<file path="config.mk">
export PLATFORM = asap7
export DESIGN_NAME = mem_arb_fill
export DESIGN_NICKNAME = d
export VERILOG_FILES = /design/src/rtl/mem_arb_pkg.sv /design/src/rtl/mem_fill_seq.sv /design/src/rtl/mem_arb_fill.sv
export SDC_FILE = /design/constraint.sdc
export NUM_CORES = 1
export LEC_CHECK = 0
export ABC_CLOCK_PERIOD_IN_PS = 214
export BUFFER_PORTS_ARGS = -buffer_cell BUFx2_ASAP7_75t_R
export CAP_MARGIN = 20
export CORE_MARGIN = 2.5
export CORE_UTILIZATION = 43
export CORNER = BC
export DETAILED_ROUTE_END_ITERATION = 8
export PLACE_DENSITY = 0.86
export SYNTH_ARGS = -nofsm -noshare
export SYNTH_HDL_FRONTEND = slang
export SYNTH_HIERARCHICAL = 1
export SYNTH_MINIMUM_KEEP_SIZE = 0
export SYNTH_SLANG_ARGS = --single-unit
</file>
<file path="constraint.sdc">
# times in ps, capacitances in fF
create_clock -name clk -period 214 [get_ports clk]
set_input_delay 10.7 -clock clk [delete_from_list [all_inputs] [get_ports clk]]
set_output_delay 10.7 -clock clk [all_outputs]
set_load 1 [all_outputs]
</file>
<file path="src/rtl/mem_arb_pkg.sv">
// Shared types and constants for the unified-memory arbiter and block-fill sequencer.
package mem_arb_pkg;

  localparam int unsigned ADDR_W         = 16;
  localparam int unsigned DATA_W         = 16;
  localparam int unsigned WPB            = 8;
  localparam int unsigned IDX_W          = 3;
  localparam int unsigned BLOCK_OFF_BITS = 4;
  localparam int unsigned WORD_BYTES     = 2;

  typedef enum logic [1:0] {
    ST_IDLE  = 2'd0,
    ST_WRITE = 2'd1,
    ST_ISSUE = 2'd2,
    ST_DRAIN = 2'd3
  } state_e;

  typedef enum logic {
    OWN_I = 1'b0,
    OWN_D = 1'b1
  } owner_e;

  // Block-aligned base of a byte address.
  function automatic logic [ADDR_W-1:0] block_base(input logic [ADDR_W-1:0] addr);
    return {addr[ADDR_W-1:BLOCK_OFF_BITS], BLOCK_OFF_BITS'(0)};
  endfunction

endpackage

</file>
<file path="src/rtl/mem_fill_seq.sv">
// Block-fill sequencer: issue/receive counters, completion flags and base+2k
// address generation for one WPB-word fill.
module mem_fill_seq
  import mem_arb_pkg::*;
(
  input  logic              clk,
  input  logic              rst_n,
  input  logic              start,
  input  logic [ADDR_W-1:0] start_addr,
  input  logic              issuing,
  input  logic              receiving,
  input  logic              mem_data_valid,
  output logic [ADDR_W-1:0] issue_addr_c,
  output logic              issue_last_c,
  output logic              recv_fire_c,
  output logic              recv_last_c,
  output logic [IDX_W-1:0]  recv_idx
);

  logic [ADDR_W-1:0] base_q;
  logic [IDX_W-1:0]  issue_cnt_q;

  // Returns outside ISSUE/DRAIN are dropped here, so stale data never reaches a cache.
  assign recv_fire_c  = receiving && mem_data_valid;
  assign issue_last_c = issuing && (issue_cnt_q == IDX_W'(WPB - 1));
  assign recv_last_c  = recv_fire_c && (recv_idx == IDX_W'(WPB - 1));
  assign issue_addr_c = ADDR_W'(base_q + ADDR_W'(ADDR_W'(issue_cnt_q) * ADDR_W'(WORD_BYTES)));

  always_ff @(posedge clk or negedge rst_n) begin
    if (!rst_n) begin
      base_q      <= '0;
      issue_cnt_q <= '0;
      recv_idx    <= '0;
    end else if (start) begin
      base_q      <= block_base(start_addr);
      issue_cnt_q <= '0;
      recv_idx    <= '0;
    end else begin
      if (issuing)     issue_cnt_q <= issue_cnt_q + 1'b1;
      if (recv_fire_c) recv_idx    <= recv_idx + 1'b1;
    end
  end

endmodule

</file>
<file path="src/rtl/mem_arb_fill.sv">
// Shared main-memory arbiter: write-through first, then alternating I/D block
// fills streamed back into the owning cache.
module mem_arb_fill
  import mem_arb_pkg::*;
(
  input  logic              clk,
  input  logic              rst_n,
  input  logic              i_miss,
  input  logic [ADDR_W-1:0] i_miss_addr,
  input  logic              d_miss,
  input  logic [ADDR_W-1:0] d_miss_addr,
  input  logic              d_wr_req,
  input  logic [ADDR_W-1:0] d_wr_addr,
  input  logic [DATA_W-1:0] d_wr_data,
  output logic              d_wr_ack,
  output logic [ADDR_W-1:0] mem_addr,
  output logic [DATA_W-1:0] mem_data_in,
  output logic              mem_enable,
  output logic              mem_wr,
  input  logic [DATA_W-1:0] mem_data_out,
  input  logic              mem_data_valid,
  output logic [DATA_W-1:0] fill_data,
  output logic [IDX_W-1:0]  fill_word_idx,
  output logic              i_fill_we,
  output logic              d_fill_we,
  output logic              i_fill_done,
  output logic              d_fill_done,
  output logic              busy
);

  state_e            state_q, state_d;
  owner_e            owner_q, owner_d, last_owner_q;
  logic              start_c;
  logic [ADDR_W-1:0] start_addr_c;
  logic [ADDR_W-1:0] issue_addr_c;
  logic              issue_last_c, recv_fire_c, recv_last_c;
  logic [IDX_W-1:0]  recv_idx;
  logic              issuing_c, receiving_c;

  assign issuing_c   = (state_q == ST_ISSUE);
  assign receiving_c = issuing_c || (state_q == ST_DRAIN);

  mem_fill_seq u_fill_seq (
    .clk            (clk),
    .rst_n          (rst_n),
    .start          (start_c),
    .start_addr     (start_addr_c),
    .issuing        (issuing_c),
    .receiving      (receiving_c),
    .mem_data_valid (mem_data_valid),
    .issue_addr_c   (issue_addr_c),
    .issue_last_c   (issue_last_c),
    .recv_fire_c    (recv_fire_c),
    .recv_last_c    (recv_last_c),
    .recv_idx       (recv_idx)
  );

  always_ff @(posedge clk or negedge rst_n) begin
    if (!rst_n) begin
      state_q      <= ST_IDLE;
      owner_q      <= OWN_I;
      last_owner_q <= OWN_I;
    end else begin
      state_q <= state_d;
      owner_q <= owner_d;
      if (recv_last_c) last_owner_q <= owner_q;
    end
  end

  always_comb begin
    state_d       = state_q;
    owner_d       = owner_q;
    start_c       = 1'b0;
    start_addr_c  = i_miss_addr;
    d_wr_ack      = 1'b0;
    mem_addr      = '0;
    mem_data_in   = '0;
    mem_enable    = 1'b0;
    mem_wr        = 1'b0;
    fill_data     = '0;
    fill_word_idx = '0;
    i_fill_we     = 1'b0;
    d_fill_we     = 1'b0;
    i_fill_done   = 1'b0;
    d_fill_done   = 1'b0;
    busy          = (state_q != ST_IDLE);

    case (state_q)
      // Write-through wins; with both misses pending, serve whoever did not go last.
      ST_IDLE: begin
        if (d_wr_req) begin
          state_d = ST_WRITE;
        end else if (d_miss && (!i_miss || last_owner_q == OWN_I)) begin
          state_d      = ST_ISSUE;
          owner_d      = OWN_D;
          start_c      = 1'b1;
          start_addr_c = d_miss_addr;
        end else if (i_miss) begin
          state_d      = ST_ISSUE;
          owner_d      = OWN_I;
          start_c      = 1'b1;
          start_addr_c = i_miss_addr;
        end
      end
      ST_WRITE: begin
        mem_enable  = 1'b1;
        mem_wr      = 1'b1;
        mem_addr    = d_wr_addr;
        mem_data_in = d_wr_data;
        d_wr_ack    = 1'b1;
        state_d     = ST_IDLE;
      end
      ST_ISSUE: begin
        mem_enable = 1'b1;
        mem_addr   = issue_addr_c;
        if (issue_last_c) state_d = ST_DRAIN;
      end
      ST_DRAIN: begin
        state_d = ST_DRAIN;
      end
      default: state_d = ST_IDLE;
    endcase

    if (recv_fire_c) begin
      fill_data     = mem_data_out;
      fill_word_idx = recv_idx;
      i_fill_we     = (owner_q == OWN_I);
      d_fill_we     = (owner_q == OWN_D);
    end
    // Last word may land while still issuing if memory answers early.
    if (recv_last_c) begin
      i_fill_done = (owner_q == OWN_I);
      d_fill_done = (owner_q == OWN_D);
      state_d     = ST_IDLE;
    end
  end

endmodule

</file>
Word level (Yosys, flattened, before mapping)
Index checks and enable logic that the tools add are counted.
{ "word_totals": {"ramBits": 0, "latchBits": 0, "mem_count": 0, "mem_bits_ro": 0, "in_bits": 86, "ff_bits": 22, "out_inout_bits": 59, "word_cells": 63} }
{ "op_classes": {"n_mul": 0, "shifts": 0, "n_div": 0, "bitwise": 3, "n_eq_ne": 7, "reduce_logical": 15, "muxes": 29, "addsub": 3, "order_cmp": 0} }
{ "op_table": {"columns": ["operator", "n"], "rows": [
  ["two-way mux 16 bit", 5],
  ["one-hot mux 16 bit (2 select lines)", 1],
  ["adder 16 x 4 -> 16 bit", 1],
  ["two-way mux 3 bit", 5],
  ["two-way mux 1 bit", 12],
  ["two-way mux 2 bit", 5],
  ["one-hot mux 2 bit (4 select lines)", 1],
  ["nonzero test 2 bit", 4],
  ["adder 3 x 1 -> 3 bit (second input constant)", 2],
  ["equality test 3 bit (second input constant)", 2],
  ["inequality test 5 bit (second input constant)", 1],
  ["equality test 2 bit (second input constant)", 2],
  ["logical AND 1 bit", 4],
  ["inequality test 3 bit (second input constant)", 1],
  ["NOT 1 bit", 3],
  ["AND reduction 3 bit", 1],
  ["equality test 2 x 1 -> 1 bit (second input constant)", 1],
  ["zero test 2 bit", 1],
  ["logical OR 1 bit", 2],
  ["AND reduction 2 bit", 1],
  ["OR reduction 2 bit", 1],
  ["zero test 1 bit", 1]
]} }

Logic depth before layout (Yosys ltp)
Gate-level depths: netlist of run 1.
{ "depth": {"word_depth": 7, "mapped_depth": 10, "depth_no_buf": 8} }

Modules after synthesis
The synthesis of run 1 kept the hierarchy.
{ "modules_own_cells": {"columns": ["mod", "n_inst", "cells_per_inst", "area_per_inst_um2", "seq_area_each_um2"], "rows": [
  ["mem_arb_fill", 1, 124, 12.845, 1.516],
  ["mem_fill_seq", 1, 87, 12.553, 6.823]
]} }

Least setup slack after synthesis of run 1
No wires, ideal clock.
{ "synth_path": {"kind": "reg2reg", "startpoint": "reg state_q[1]", "endpoint": "reg state_q[0]", "synth_period_minus_slack_ps": 205.2, "slack_ps": 8.8, "required_time_ps": 199.3, "n_path_buf": 2, "path_stages_with_launch": 11, "setup_time_ps": 14.7, "arrival_ps": 190.6, "path_cell_list": "DFFASRHQNx1 > BUFx6f > INVx4 > AND2x2 > BUFx4f > INVx1 > OR4x1 > INVx1 > INVx1 > AO221x1 > INVx1"} }
{ "synth_via": {"elab_chain_cells": 6, "elab_cells_between_ends": 13, "cone_classes": "5 x eq/ne; 2 x mux; 6 x reduce/logical"} }
{ "synth_lines": {"columns": ["element", "line_no", "rtl"], "rows": [
  ["start: declaration", "mem_arb_fill.sv:31", "state_e state_q, state_d;"],
  ["start signal: assignment", "mem_arb_fill.sv:64", "state_q <= state_d;"],
  ["equality test 2 bit, on equally long branches", "mem_arb_fill.sv:40, mem_arb_fill.sv:41", null],
  ["logical OR 1 bit (*)", "mem_arb_fill.sv:41", "assign receiving_c = issuing_c || (state_q == ST_DRAIN);"],
  ["via receiving_c", "mem_arb_fill.sv:38", "logic issuing_c, receiving_c;"],
  ["logical AND 1 bit (*)", "mem_fill_seq.sv:24", "assign recv_fire_c = receiving && mem_data_valid;"],
  ["logical AND 1 bit (*)", "mem_fill_seq.sv:26", "assign recv_last_c = recv_fire_c && (recv_idx == IDX_W'(WPB - 1));"],
  ["inequality test 5 bit (no line) / inequality test 3 bit (equally long branches)", null, null],
  ["AND reduction 2 bit (no line)", null, null]
]} }
The timed path passes the listed nets; every way through them passes the cells marked *.
A chain may end at the register's enable or synchronous reset.

Final worst setup path of run 1
{ "layout_path": {"startpoint": "reg state_q[1]", "endpoint": "out mem_addr[11]"} }
{ "layout_via": {"elab_chain_cells": 2, "elab_cells_between_ends": 3, "cone_classes": "2 x eq/ne; 1 x mux"} }
{ "layout_lines": {"columns": ["element", "line_no", "rtl"], "rows": [
  ["equality test 2 bit / equality test 2 x 1 -> 1 bit (equally long branches)", "mem_arb_fill.sv:88", "case (state_q)"],
  ["one-hot mux 16 bit (2 select lines) (*)", "mem_arb_fill.sv:88", null],
  ["end: declaration", "mem_arb_fill.sv:16", "output logic [ADDR_W-1:0] mem_addr,"]
]} }
Every way passes the cells marked *; elsewhere a longest branch is shown, timed or not.

==> results, run 1 <==
- The run finished with clean final reports.
- The type of the setup path with the least slack is flop to output pin.
- The initial utilization of the core area, before any placement, comes to about 45%.
- The number of remaining DRC errors is 0.
- In this run switching power makes up 38.1% of total power.
- The layout-stage area growth over the synthesis result is 48.8%.
- The count of nets left with antenna violations once routing finished came out at 0.
- The tool flagged a number of max-cap violations equal to 0.
- The number of global-route vias before repair was approximately 2300.
- In this run the worst path has a maximum fanout of 21.
- The maximum number of buffers from clock root to sink is 2.
- For this run, the detailed router's first-pass iteration total came to 4.
- In the routed layout, each cell is associated on average with a via count of 5.81.
- Entering global routing, the biggest net connects 23 pins.
- After global routing the overflow that remains totals 0.
- The clock reaches the later pin of the worst-skew pair after between 30 and 40 ps.
- The CTS tree is done.
- The count of H-tree levels built during CTS is 1.
- The cell area that synthesis handed to floorplanning was between 20 and 25 um^2.
- For this run, the post-layout net count is roughly 440.
- The analysis attributes to cell leakage a power of around 20 nW.
- The final count of pins violating max slew is 0.
- The path class of the tightest hold or removal check is input pin to flop.
- In this run, the combinational gates consume between 60% and 70% of the power.
- In the post-route analysis, the smallest setup slack over all paths is about 13 ps.
- The peak supply drop is 6430 uV.
- The clock network fraction of total power is under 10%.
- After clock tree synthesis, the clock-pin slew on the worst setup and hold paths is about 26 ps.
- The required time at the worst-slack endpoint is slightly above 200 ps.
- Headroom to the max-slew limit came out at slightly below 80%.
- Hold timing on the final database bottoms out at a slack of around 3.4 ps.
- Adding up every negative setup slack in the final design gives 0 ps.
- The average wire per cell in the routed design is 2.10 um.
- The number of instances in the synthesized netlist is ~200.
- The analysis attributes to net switching a power of roughly 0.42 mW.
- The capturing element type of the critical path is an output pin.
- The die is between 10 and 15 um wide.
- The clock drives 22 sinks.
- The floorplan step defined a die boundary enclosing roughly 160 um^2.
- Prior to clock tree synthesis, the placed netlist has a worst setup slack of around 13 ps.
- The kind of start point of the critical path is a flop.
- Power spread over the standard cell area amounts to around 30000 nW/um^2.
- STA puts the critical path data arrival time at ~190 ps.
- The maximum clock skew at final layout is around 3.0 ps.
- Once detailed placement completed, the half-perimeter wirelength came to roughly 750 um.
- The number of ports placed on the die boundary is approximately 150.
- A synthesized cell averages 0.122 um^2.
- The number of rows created at floorplan is 27.
- After the first detailed-routing iteration, the DRC count stood at 79.
- The M4 wirelength from detailed routing is about 95 um.
- Setup slack on the worst reg-to-reg path comes out at about 15 ps.
- The combined flip-flop and latch cell area is 8.34 um^2.
- The repair_antennas step left the layout with diodes totalling 0.
- The design draws 1.10 mW.
- After detailed routing, the wire length on M2 is between 200 and 300 um.
- Routability-driven placement finished with a final weighted congestion of about 0.53.
- The area occupied by multi-input gates is 13.4 um^2.
- The combined global-route utilization of all metal layers is 6.23%.
- The wire length reported by the detailed router is roughly 870 um.
- The area inside the core boundary is 54.7 um^2.
- Port buffering added ~140 buffers.
- Signal routing reaches up to M5.
- Detailed routing inserted a total of around 2400 vias.
- Sequential cells burn 28.5% of the power.
- Of the cells placed in the final design, the portion with a size suffix greater than 1 is roughly three fifths.
- Static timing analysis puts the maximum clock frequency at 4970 MHz.
- The final-report setup violation count is 0.
- The Yosys warning count is 33.
- The global-route wire length before repair is around 1300 um.
- The total length of routed M3 wires is ~360 um.
- The buffer type at the clock tree root is BUFx2_ASAP7_75t_R.
- The final hold violation count is 0.
- The total CTS buffers is 3.
- The die is 12.6 um tall.
- The filler cells instantiated in the layout total roughly 350.
- The slew at the pin with the worst max-slew slack is ~70 ps.
- Setup repair after global routing left no endpoint under its margin.
- Cell internal power was estimated by the tool at a little under 0.7 mW.
- The final critical-path share of the clock period is 93.9%.
- At the end of the flow the core is filled with cells to around two thirds.
- The minimum clock period after layout is between 200 and 250 ps.
## power by group through the flow
stage	Sequential (mW)	Clock, mW	Combinational (mW)
final	0.314	0.0865	0.702
after global routing	0.318	0.0922	0.741
after CTS	0.320	0.0884	0.699
after detailed placement	0.325	0	0.696
after global placement	0.324	0	0.686
after floorplan	0.316	0	0.497
## stage by stage
step | instance area, um^2 | cells
finish | 36.8 | 411
global route | 36.8 | 411
CTS | 36.6 | 410
detailed placement | 36.1 | 404
global placement | 36.1 | 404
floorplan | 25.6 | 223
## final cells by class
cell class,instances,share of cell area [%]
tap,54,4.28
clock buffer,4,1.07
inverter,28,3.69
tie,23,2.74
timing repair buffer,145,29.2
multi-input combinational,135,36.3
sequential,22,22.7
## layout by cell type (no fill, tap or decap), drive strengths merged
master / n
NOR2: 3
AO21: 27
OR2: 1
NAND2: 4
TIELO: 1
INV: 28
AO22: 16
BUF: 149
AND3: 32
AND4: 1
OR3: 1
AO31: 1
DFFASRHQN: 22
OR4: 1
AOI21: 1
OA21: 3
AND2: 40
TIEHI: 22
XNOR2: 2
OAI21: 1
AO221: 1
## final timing paths
path,start,endpoint,depth (start not counted)
setup reg to reg,state_q[1]$_DFFE_PN0P_,u_fill_seq/recv_idx[2]$_DFFE_PN0P_,7
hold / removal,d_wr_req,state_q[0]$_DFFE_PN0P_,4
max in group asynchronous,rst_n,u_fill_seq/recv_idx[2]$_DFFE_PN0P_,3
setup / recovery,state_q[1]$_DFFE_PN0P_,mem_addr[11],6
min in group asynchronous,rst_n,u_fill_seq/base_q[7]$_DFFE_PN0P_,3
hold reg to reg,last_owner_q$_DFFE_PN0P_,last_owner_q$_DFFE_PN0P_,1
## state kept, by name, summed over array words and instances (netlist names)
signal,flops
state_q,2
u_fill_seq/issue_cnt_q,3
last_owner_q,1
u_fill_seq/recv_idx,3
u_fill_seq/base_q,12
owner_q,1
## worst max-delay path, cell delays in order, from the launching register on
cell                     delay [ps]
DFFASRHQNx1_ASAP7_75t_R          49
BUFx6f_ASAP7_75t_R               17
INVx4_ASAP7_75t_R                 5
AND2x2_ASAP7_75t_R               15
BUFx3_ASAP7_75t_R                22
AO22x1_ASAP7_75t_R               26
BUFx2_ASAP7_75t_R                15
## what timing repair did
item                                    CTS  global route
endpoints found under the setup margin    0            17
endpoints found under the hold margin    22             0
hold buffers                              2             0
setup buffers                             0             1
gates resized for setup                   0             0
## routing by layer
| layer | GRT usage, % | vias up |
|---|---|---|
| M1 | - | 952 |
| M2 | 10.3 | 1142 |
| M3 | 11.2 | 198 |
| M4 | 2.97 | 97 |
| M5 | 6.61 | 0 |
| M6 | 0 | 0 |
| M7 | 0 | - |
(Power assumes the default switching activity.)
==> run 2, diff against run 1 <==
- MAX_ROUTING_LAYER: not set -> M5
==> run 2 against run 1 <==
Final cell count down 0.24%. Total power down 2.1%. Hold slack worse by 0.32 ps. Global-route usage up 1.8 points. Routed wire length down 1.5%. Register-to-register slack worse by 2 ps. Sequential power about the same. Sequential cell count unchanged. Die area unchanged. First-iteration DRC count up 5.1%. Clock power down 25%. Critical path depth unchanged. Critical path type unchanged. Largest power group unchanged.
==> results, run 2 (synthesized netlist as in run 1, its figures left out) <==
- The setup TNS is 0 ps (unchanged).
- The peak clock frequency supported by timing is 4960 MHz (-0.31%).
- The area occupied by multi-input gates is 13.4 um^2 (unchanged).
- The register with the highest flop count is u_fill_seq/base_q.
- The final weighted congestion of routability-driven global placement is 0.553 (+4.2%).
- The capturing element type of the critical path is an output pin.
- The hold slack is 3.05 ps (-0.320 ps).
- The number of ports placed on the die boundary came to 145 (unchanged).
- The maximum number of buffers from clock root to sink is 2 (unchanged).
- The count of H-tree levels built during CTS is 1 (unchanged).
- The number of nets in the layout is 444 (unchanged).
- The later-pin clock latency in the skew report is 35 ps (about the same).
- The count of antenna diodes in the layout is 0 (unchanged).
- The type of the setup path with the least slack is flop to output pin.
- The via-per-instance ratio is 5.81 (about the same).
- The standby leakage power was 20.1 nW (-0.75%).
- The global-route wire length before repair came to 1240 um (-1.4%).
- The final-report setup violation count is 0 (unchanged).
- The remaining antenna violation count is 0 (unchanged).
- The flip-flop count of the largest register after layout came to 12 (unchanged).
- The pin count of the biggest net entering global routing is 23 (unchanged).
- The combined flip-flop and latch cell area was 8.34 um^2 (unchanged).
- The wire length reported by the detailed router is 852 um (-1.5%).
- The count of max-cap constraint violations is 0 (unchanged).
- The buffer type at the clock tree root is BUFx2_ASAP7_75t_R.
- The number of remaining DRC errors is 0 (unchanged).
- The area inside the core boundary is 54.7 um^2 (unchanged).
- The overall via count from detail_route was 2384 (-0.21%).
- The leading cell type in the layout, fill and taps excluded is BUFx2_ASAP7_75t_R.
- The die footprint is 158 um^2 (unchanged).
- The minimum clock period after layout came to 202 ps (+0.617 ps).
- The proportion of layout cells with a drive suffix above 1 is 59.3% (-0.11 points).
- The number of cells after detailed placement is 404 (unchanged).
- The maximum clock skew at final layout is 3.58 ps (+0.554 ps).
- The number of iterations in the first detailed-routing pass is 3 (-1).
- The average wire per cell in the routed design is 2.08 um (-1.3%).
- The final hold violation count is 0 (unchanged).
- The flow ran to the end, and the final reports show no timing, DRC or antenna violations.
- The peak fanout along the critical path is 21 (unchanged).
- The number of gates given a new drive strength after cts is 0 (unchanged).
- The number of global-route vias before repair is 2261 (+0.22%).
- The area growth from synthesis to layout is 48.1%.
- The number of sinks handled by clock tree synthesis is 22 (unchanged).
- The final critical-path share of the clock period is 94.2% (+0.29 points).
- The path class of the lowest-slack min-delay path is input pin to flop.
- The slew at the pin with the worst max-slew slack was 73.9 ps (+1.86 ps).
- TritonCTS built the clock tree.
- The half-perimeter wire length after placement came to 740 um (-1.1%).
- The power density over the cells is 29500 nW/um^2 (-1.6%).
- The clock slew seen by the registers of the worst setup and hold paths is 27 ps (about the same).
- The number of non-filler instances in the completed layout is 410 (-0.24%).
- The total overflow reported by the global router is 0 (unchanged).
- Setup repair after global routing left no endpoint under its margin.
- The total power of the final layout is 1.08 mW (-2.1%).
- The violation count after the first detailed-route iteration came to 83 (+5.1%).
- The worst endpoint data arrival time was 191 ps (about the same).
- The die span in x is 12.6 um (unchanged).
- The die height came to 12.6 um (unchanged).
- The initial core utilization came to 45.1% (unchanged).
- The number of buffer cells added on primary ports was 136 (unchanged).
- STA classifies the critical path startpoint as a flop.
- The layout filler cell count came to 323 (-6.9%).
- The number of rows created at floorplan came to 27 (unchanged).
- The largest registers in the layout are u_fill_seq/base_q x12, u_fill_seq/issue_cnt_q x3, u_fill_seq/recv_idx x3.
- The peak supply drop is 5720 uV (-11%).
- The required time at the worst-slack endpoint is 203 ps (about the same).
- The library cells used most frequently in the layout, excluding fill and tap cells, are BUFx2_ASAP7_75t_R (141), AND2x2_ASAP7_75t_R (39), AND3x1_ASAP7_75t_R (30).
- The combined global-route utilization of all metal layers is 7.99% (+1.8 points).
- The final count of pins violating max slew was 0 (unchanged).
- The worst slew slack as a fraction of its limit is 76.9% (-0.58 points).
- The total CTS buffers was 3 (unchanged).
[run 2: changes by cell type in the layout (fill, tap and decap cells not counted)]
cell / change
BUFx8_ASAP7_75t_R: -1
[run 2: cell type report]
cell class / instances / share of cell area (%)
timing repair buffer: 145 / 29.3
inverter: 28 / 3.71
clock buffer: 3 / 0.598
sequential: 22 / 22.8
tap: 54 / 4.30
tie: 23 / 2.75
multi-input combinational: 135 / 36.5
[run 2: per-stage QoR]
step | worst slack (ps) | instance area [um^2] | utilization (%)
CTS | 2.37 | 36.4 | 66.6
floorplan | 8.77 | 25.6 | -
finish | 12.4 | 36.6 | 66.9
global placement | 14.3 | 36.1 | 65.9
detailed placement | 10.9 | 36.1 | 65.9
global route | 6.85 | 36.6 | 66.9
[run 2: worst paths after layout]
path | to | slack [ps] | from | cells past startpoint
hold reg to reg | last_owner_q$_DFFE_PN0P_ | 42 | last_owner_q$_DFFE_PN0P_ | 1
setup reg to reg | u_fill_seq/recv_idx[2]$_DFFE_PN0P_ | 13 | state_q[1]$_DFFE_PN0P_ | 7
min in group asynchronous | u_fill_seq/base_q[7]$_DFFE_PN0P_ | 4 | rst_n | 3
hold / removal | state_q[0]$_DFFE_PN0P_ | 3 | d_wr_req | 4
setup / recovery | mem_addr[11] | 12 | state_q[1]$_DFFE_PN0P_ | 6
max in group asynchronous | u_fill_seq/base_q[14]$_DFFE_PN0P_ | 190 | rst_n | 3
[run 2: routing by layer]
metal  part of all wire [%]  up-vias  track usage, %  wire length (um)
M7                        0        -               -                 0
M6                        0        0               -                 0
M5                       16        0            5.36               133
M4                       11      102            2.70                92
M3                       44      196            12.0               375
M2                       29     1136            10.2               251
M1                        -      950               -                 -
[run 2: power breakdown]
part	leakage (nW)	switching, mW	total (mW)	internal, mW
Combinational	17.4	0.319	0.700	0.382
Sequential	2.54	0.0534	0.314	0.261
Clock	0.130	0.0454	0.0647	0.0193
Total	20.1	0.417	1.08	0.662
[run 2: critical path, stage by stage, from the launching register on]
cell and delay [ps]:
DFFASRHQNx1_ASAP7_75t_R 50, BUFx6f_ASAP7_75t_R 18, INVx4_ASAP7_75t_R 5, AND2x2_ASAP7_75t_R 15, BUFx3_ASAP7_75t_R 22, AO22x1_ASAP7_75t_R 26
BUFx2_ASAP7_75t_R 15
[run 2: repair_timing]
action                                  CTS  global route
endpoints found under the hold margin    22             0
endpoints found under the setup margin    0            17
setup buffers                             0             1
hold buffers                              2             0
==> run 3, diff against run 2 <==
- CORE_ASPECT_RATIO: not set -> 0.6
==> run 3 against run 2 <==
Clock power grew 9.1%. Non-clock buffer count increased by 1. Sequential share of layout area rose by 0.16 points. Maximum frequency down 2.3%.
==> results, run 3 (synthesized netlist as in run 1, its figures left out) <==
- The run finished with clean final reports.
- The layout filler cell count is 338 (+4.6%).
- The placement-stage cell area is 35.7 um^2 (-0.97%).
- The final weighted congestion of routability-driven global placement came to 0.551 (-0.42%).
- The number of sinks handled by clock tree synthesis is 22 (unchanged).
- The count of max-cap constraint violations is 0 (unchanged).
- STA classifies the critical path endpoint as an output pin.
- The number of non-filler instances in the completed layout was 400 (-2.4%).
- The minimum clock period after layout was 206 ps (+4.65 ps).
- The number of remaining DRC errors came to 0 (unchanged).
- The global-route track usage on M4 was 4.67% (+2.0 points).
- The launch point of the worst reg-to-reg path is state_q[1]$_DFFE_PN0P_.
- The setup TNS is 0 ps (unchanged).
- The peak clock frequency supported by timing is 4850 MHz (-2.3%).
- The violation count after the first detailed-route iteration came to 41 (-51%).
- The peak supply drop is 12100 uV (+110%).
- The worst endpoint data arrival time is 196 ps (+5 ps).
- The via-per-instance ratio came to 6.04 (+3.8%).
- The worst setup path is of the flop to output pin kind.
- The worst slew slack as a fraction of its limit was 76.5% (-0.43 points).
- Ranked by flip-flop count, first place goes to u_fill_seq/base_q.
- The number of cells on the worst reg-to-reg path is 7 (unchanged).
- The average wire per cell in the routed design was 2.19 um (+5.3%).
- The die height is 10.9 um (-14%).
- The M2 capacity usage during global routing was 12.7% (+2.5 points).
- The initial core utilization is 44.8% (-0.32 points).
- The post-route cell area is 36.3 um^2 (-0.68%).
- The count of H-tree levels built during CTS is 1 (unchanged).
- The layout-stage area growth over the synthesis result is 47.1%.
- The min-delay analysis places its worst path in the category input pin to asynchronous set/reset pin.
- The clock slew seen by the registers of the worst setup and hold paths is 28 ps (about the same).
- The number of buffer cells added on primary ports came to 136 (unchanged).
- The post-place setup slack is 20.2 ps (+9.28 ps).
- The final-report setup violation count is 0 (unchanged).
- Setup repair after global routing left no endpoint under its margin.
- The combined global-route utilization of all metal layers is 8.12% (+0.14 points).
- The overall via count from detail_route is 2415 (+1.3%).
- The maximum number of buffers from clock root to sink came to 2 (unchanged).
- The core utilization of the finished layout came to 65.9% (-0.93 points).
- The half-perimeter wire length after placement is 771 um (+4.2%).
- The required time at the worst-slack endpoint was 203 ps (about the same).
- The total CTS buffers is 3 (unchanged).
- The final critical-path share of the clock period is 96.4% (+2.2 points).
- The global routing stage identified its most utilized layer as M2.
- The maximum clock skew at final layout is 2.78 ps (-0.799 ps).
- The slew at the pin with the worst max-slew slack is 75.3 ps (+1.38 ps).
- The area inside the core boundary is 55.1 um^2 (+0.72%).
- The number of rows created at floorplan is 21 (-22%).
- The smallest setup slack after layout came to 7.72 ps (-4.65 ps).
- The global-route wire length before repair was 1290 um (+4.0%).
- The library cell used most frequently in the layout, excluding fill and tap cells, is BUFx2_ASAP7_75t_R.
- The hold slack is 1.78 ps (-1.27 ps).
- The number of nets in the layout is 445 (+0.23%).
- The die span in x is 14.8 um (+18%).
- The endpoint of the lowest-slack register-to-register path is u_fill_seq/recv_idx[2]$_DFFE_PN0P_.
- The top cell types in the final layout, fill and taps aside, are BUFx2_ASAP7_75t_R (141), AND2x2_ASAP7_75t_R (39), AND3x1_ASAP7_75t_R (30).
- The kind of start point of the critical path is a flop.
- The number of ports placed on the die boundary was 145 (unchanged).
- The largest registers in the layout are u_fill_seq/base_q x12, u_fill_seq/issue_cnt_q x3, u_fill_seq/recv_idx x3.
- The peak fanout along the critical path is 16 (-24%).
- The standby leakage power is 20.1 nW (+0.37%).
- The fraction of M3 tracks used by global routing was 10.2% (-1.8 points).
- The count of antenna diodes in the layout is 0 (unchanged).
- The die footprint is 161 um^2 (+1.6%).
- The total overflow reported by the global router was 0 (unchanged).
- The power density over the cells is 29900 nW/um^2 (+1.3%).
- The number of cells after detailed placement came to 392 (-3.0%).
- The number of global-route vias before repair is 2264 (+0.13%).
- The final count of pins violating max slew is 0 (unchanged).
- The remaining antenna violation count is 0 (unchanged).
- The final hold violation count was 0 (unchanged).
- The wire length reported by the detailed router is 875 um (+2.7%).
- The later-pin clock latency in the skew report was 35 ps (about the same).
- The proportion of layout cells with a drive suffix above 1 came to 59.5% (+0.23 points).
- Tracing the worst setup path back leads to its startpoint at state_q[1]$_DFFE_PN0P_.
- The total power of the final layout is 1.09 mW (+0.58%).
- The pin count of the biggest net entering global routing is 23 (unchanged).
- In this run the clock root is driven by a BUFx2_ASAP7_75t_R.
- The flip-flop count of the largest register after layout is 12 (unchanged).
- The CTS tree is done.
- The register-to-register setup slack was 21 ps (+8 ps).
- The number of iterations in the first detailed-routing pass is 3 (unchanged).
## run 3: cell count changes in the layout (fill, tap and decap cells not counted)
cell / change
BUFx3_ASAP7_75t_R: +2
INVx3_ASAP7_75t_R: +1
BUFx6f_ASAP7_75t_R: -1
## run 3: how the worst max path moves through the flow
stage,to,cells past startpoint
2_1_floorplan,state_q[0]$_DFFE_PN0P_,10
3_3_place_gp,u_fill_seq/recv_idx[2]$_DFFE_PN0P_,6
3_5_place_dp,u_fill_seq/recv_idx[2]$_DFFE_PN0P_,6
4_1_cts,i_fill_done,6
5_1_grt,i_fill_done,6
6_report,i_fill_done,6
## run 3: layer usage
| metal | wire length (um) | part of all wire, % |
|---|---|---|
| M7 | 0 | 0 |
| M4 | 152 | 17 |
| M3 | 323 | 37 |
| M5 | 93 | 11 |
| M2 | 305 | 35 |
| M6 | 0 | 0 |
## run 3: cell type report
cell class                      instances  area [um^2]  share of cell area, %
Clock buffer                            3        0.219                  0.602
Clock inverter                          1       0.0729                  0.201
Inverter                               28         1.36                   3.73
Multi-Input combinational cell        135         13.4                   36.8
Sequential cell                        22         8.34                   23.0
Tap cell                               42         1.22                   3.37
Tie cell                               23         1.01                   2.77
Timing Repair Buffer                  146         10.8                   29.6
## run 3: where the power goes
group / total (mW) / switching (mW) / leakage, nW / internal [mW]
clock network: 0.0706 / 0.0488 / 0.179 / 0.0219
logic: 0.701 / 0.321 / 17.4 / 0.380
registers: 0.314 / 0.0531 / 2.54 / 0.261
## run 3: critical path, stage by stage, from the launching register on
cell,delay (ps)
DFFASRHQNx1_ASAP7_75t_R,50
BUFx3_ASAP7_75t_R,19
INVx4_ASAP7_75t_R,6
AND2x4_ASAP7_75t_R,20
AND3x1_ASAP7_75t_R,28
AND2x2_ASAP7_75t_R,20
BUFx2_ASAP7_75t_R,14
## run 3: repair_timing
action | 4_1_cts | 5_1_grt
gates resized for setup | 0 | 0
setup endpoints to repair | 17 | 0
hold buffers | 2 | 0
hold endpoints to repair | 22 | 0
setup buffers | 2 | 0
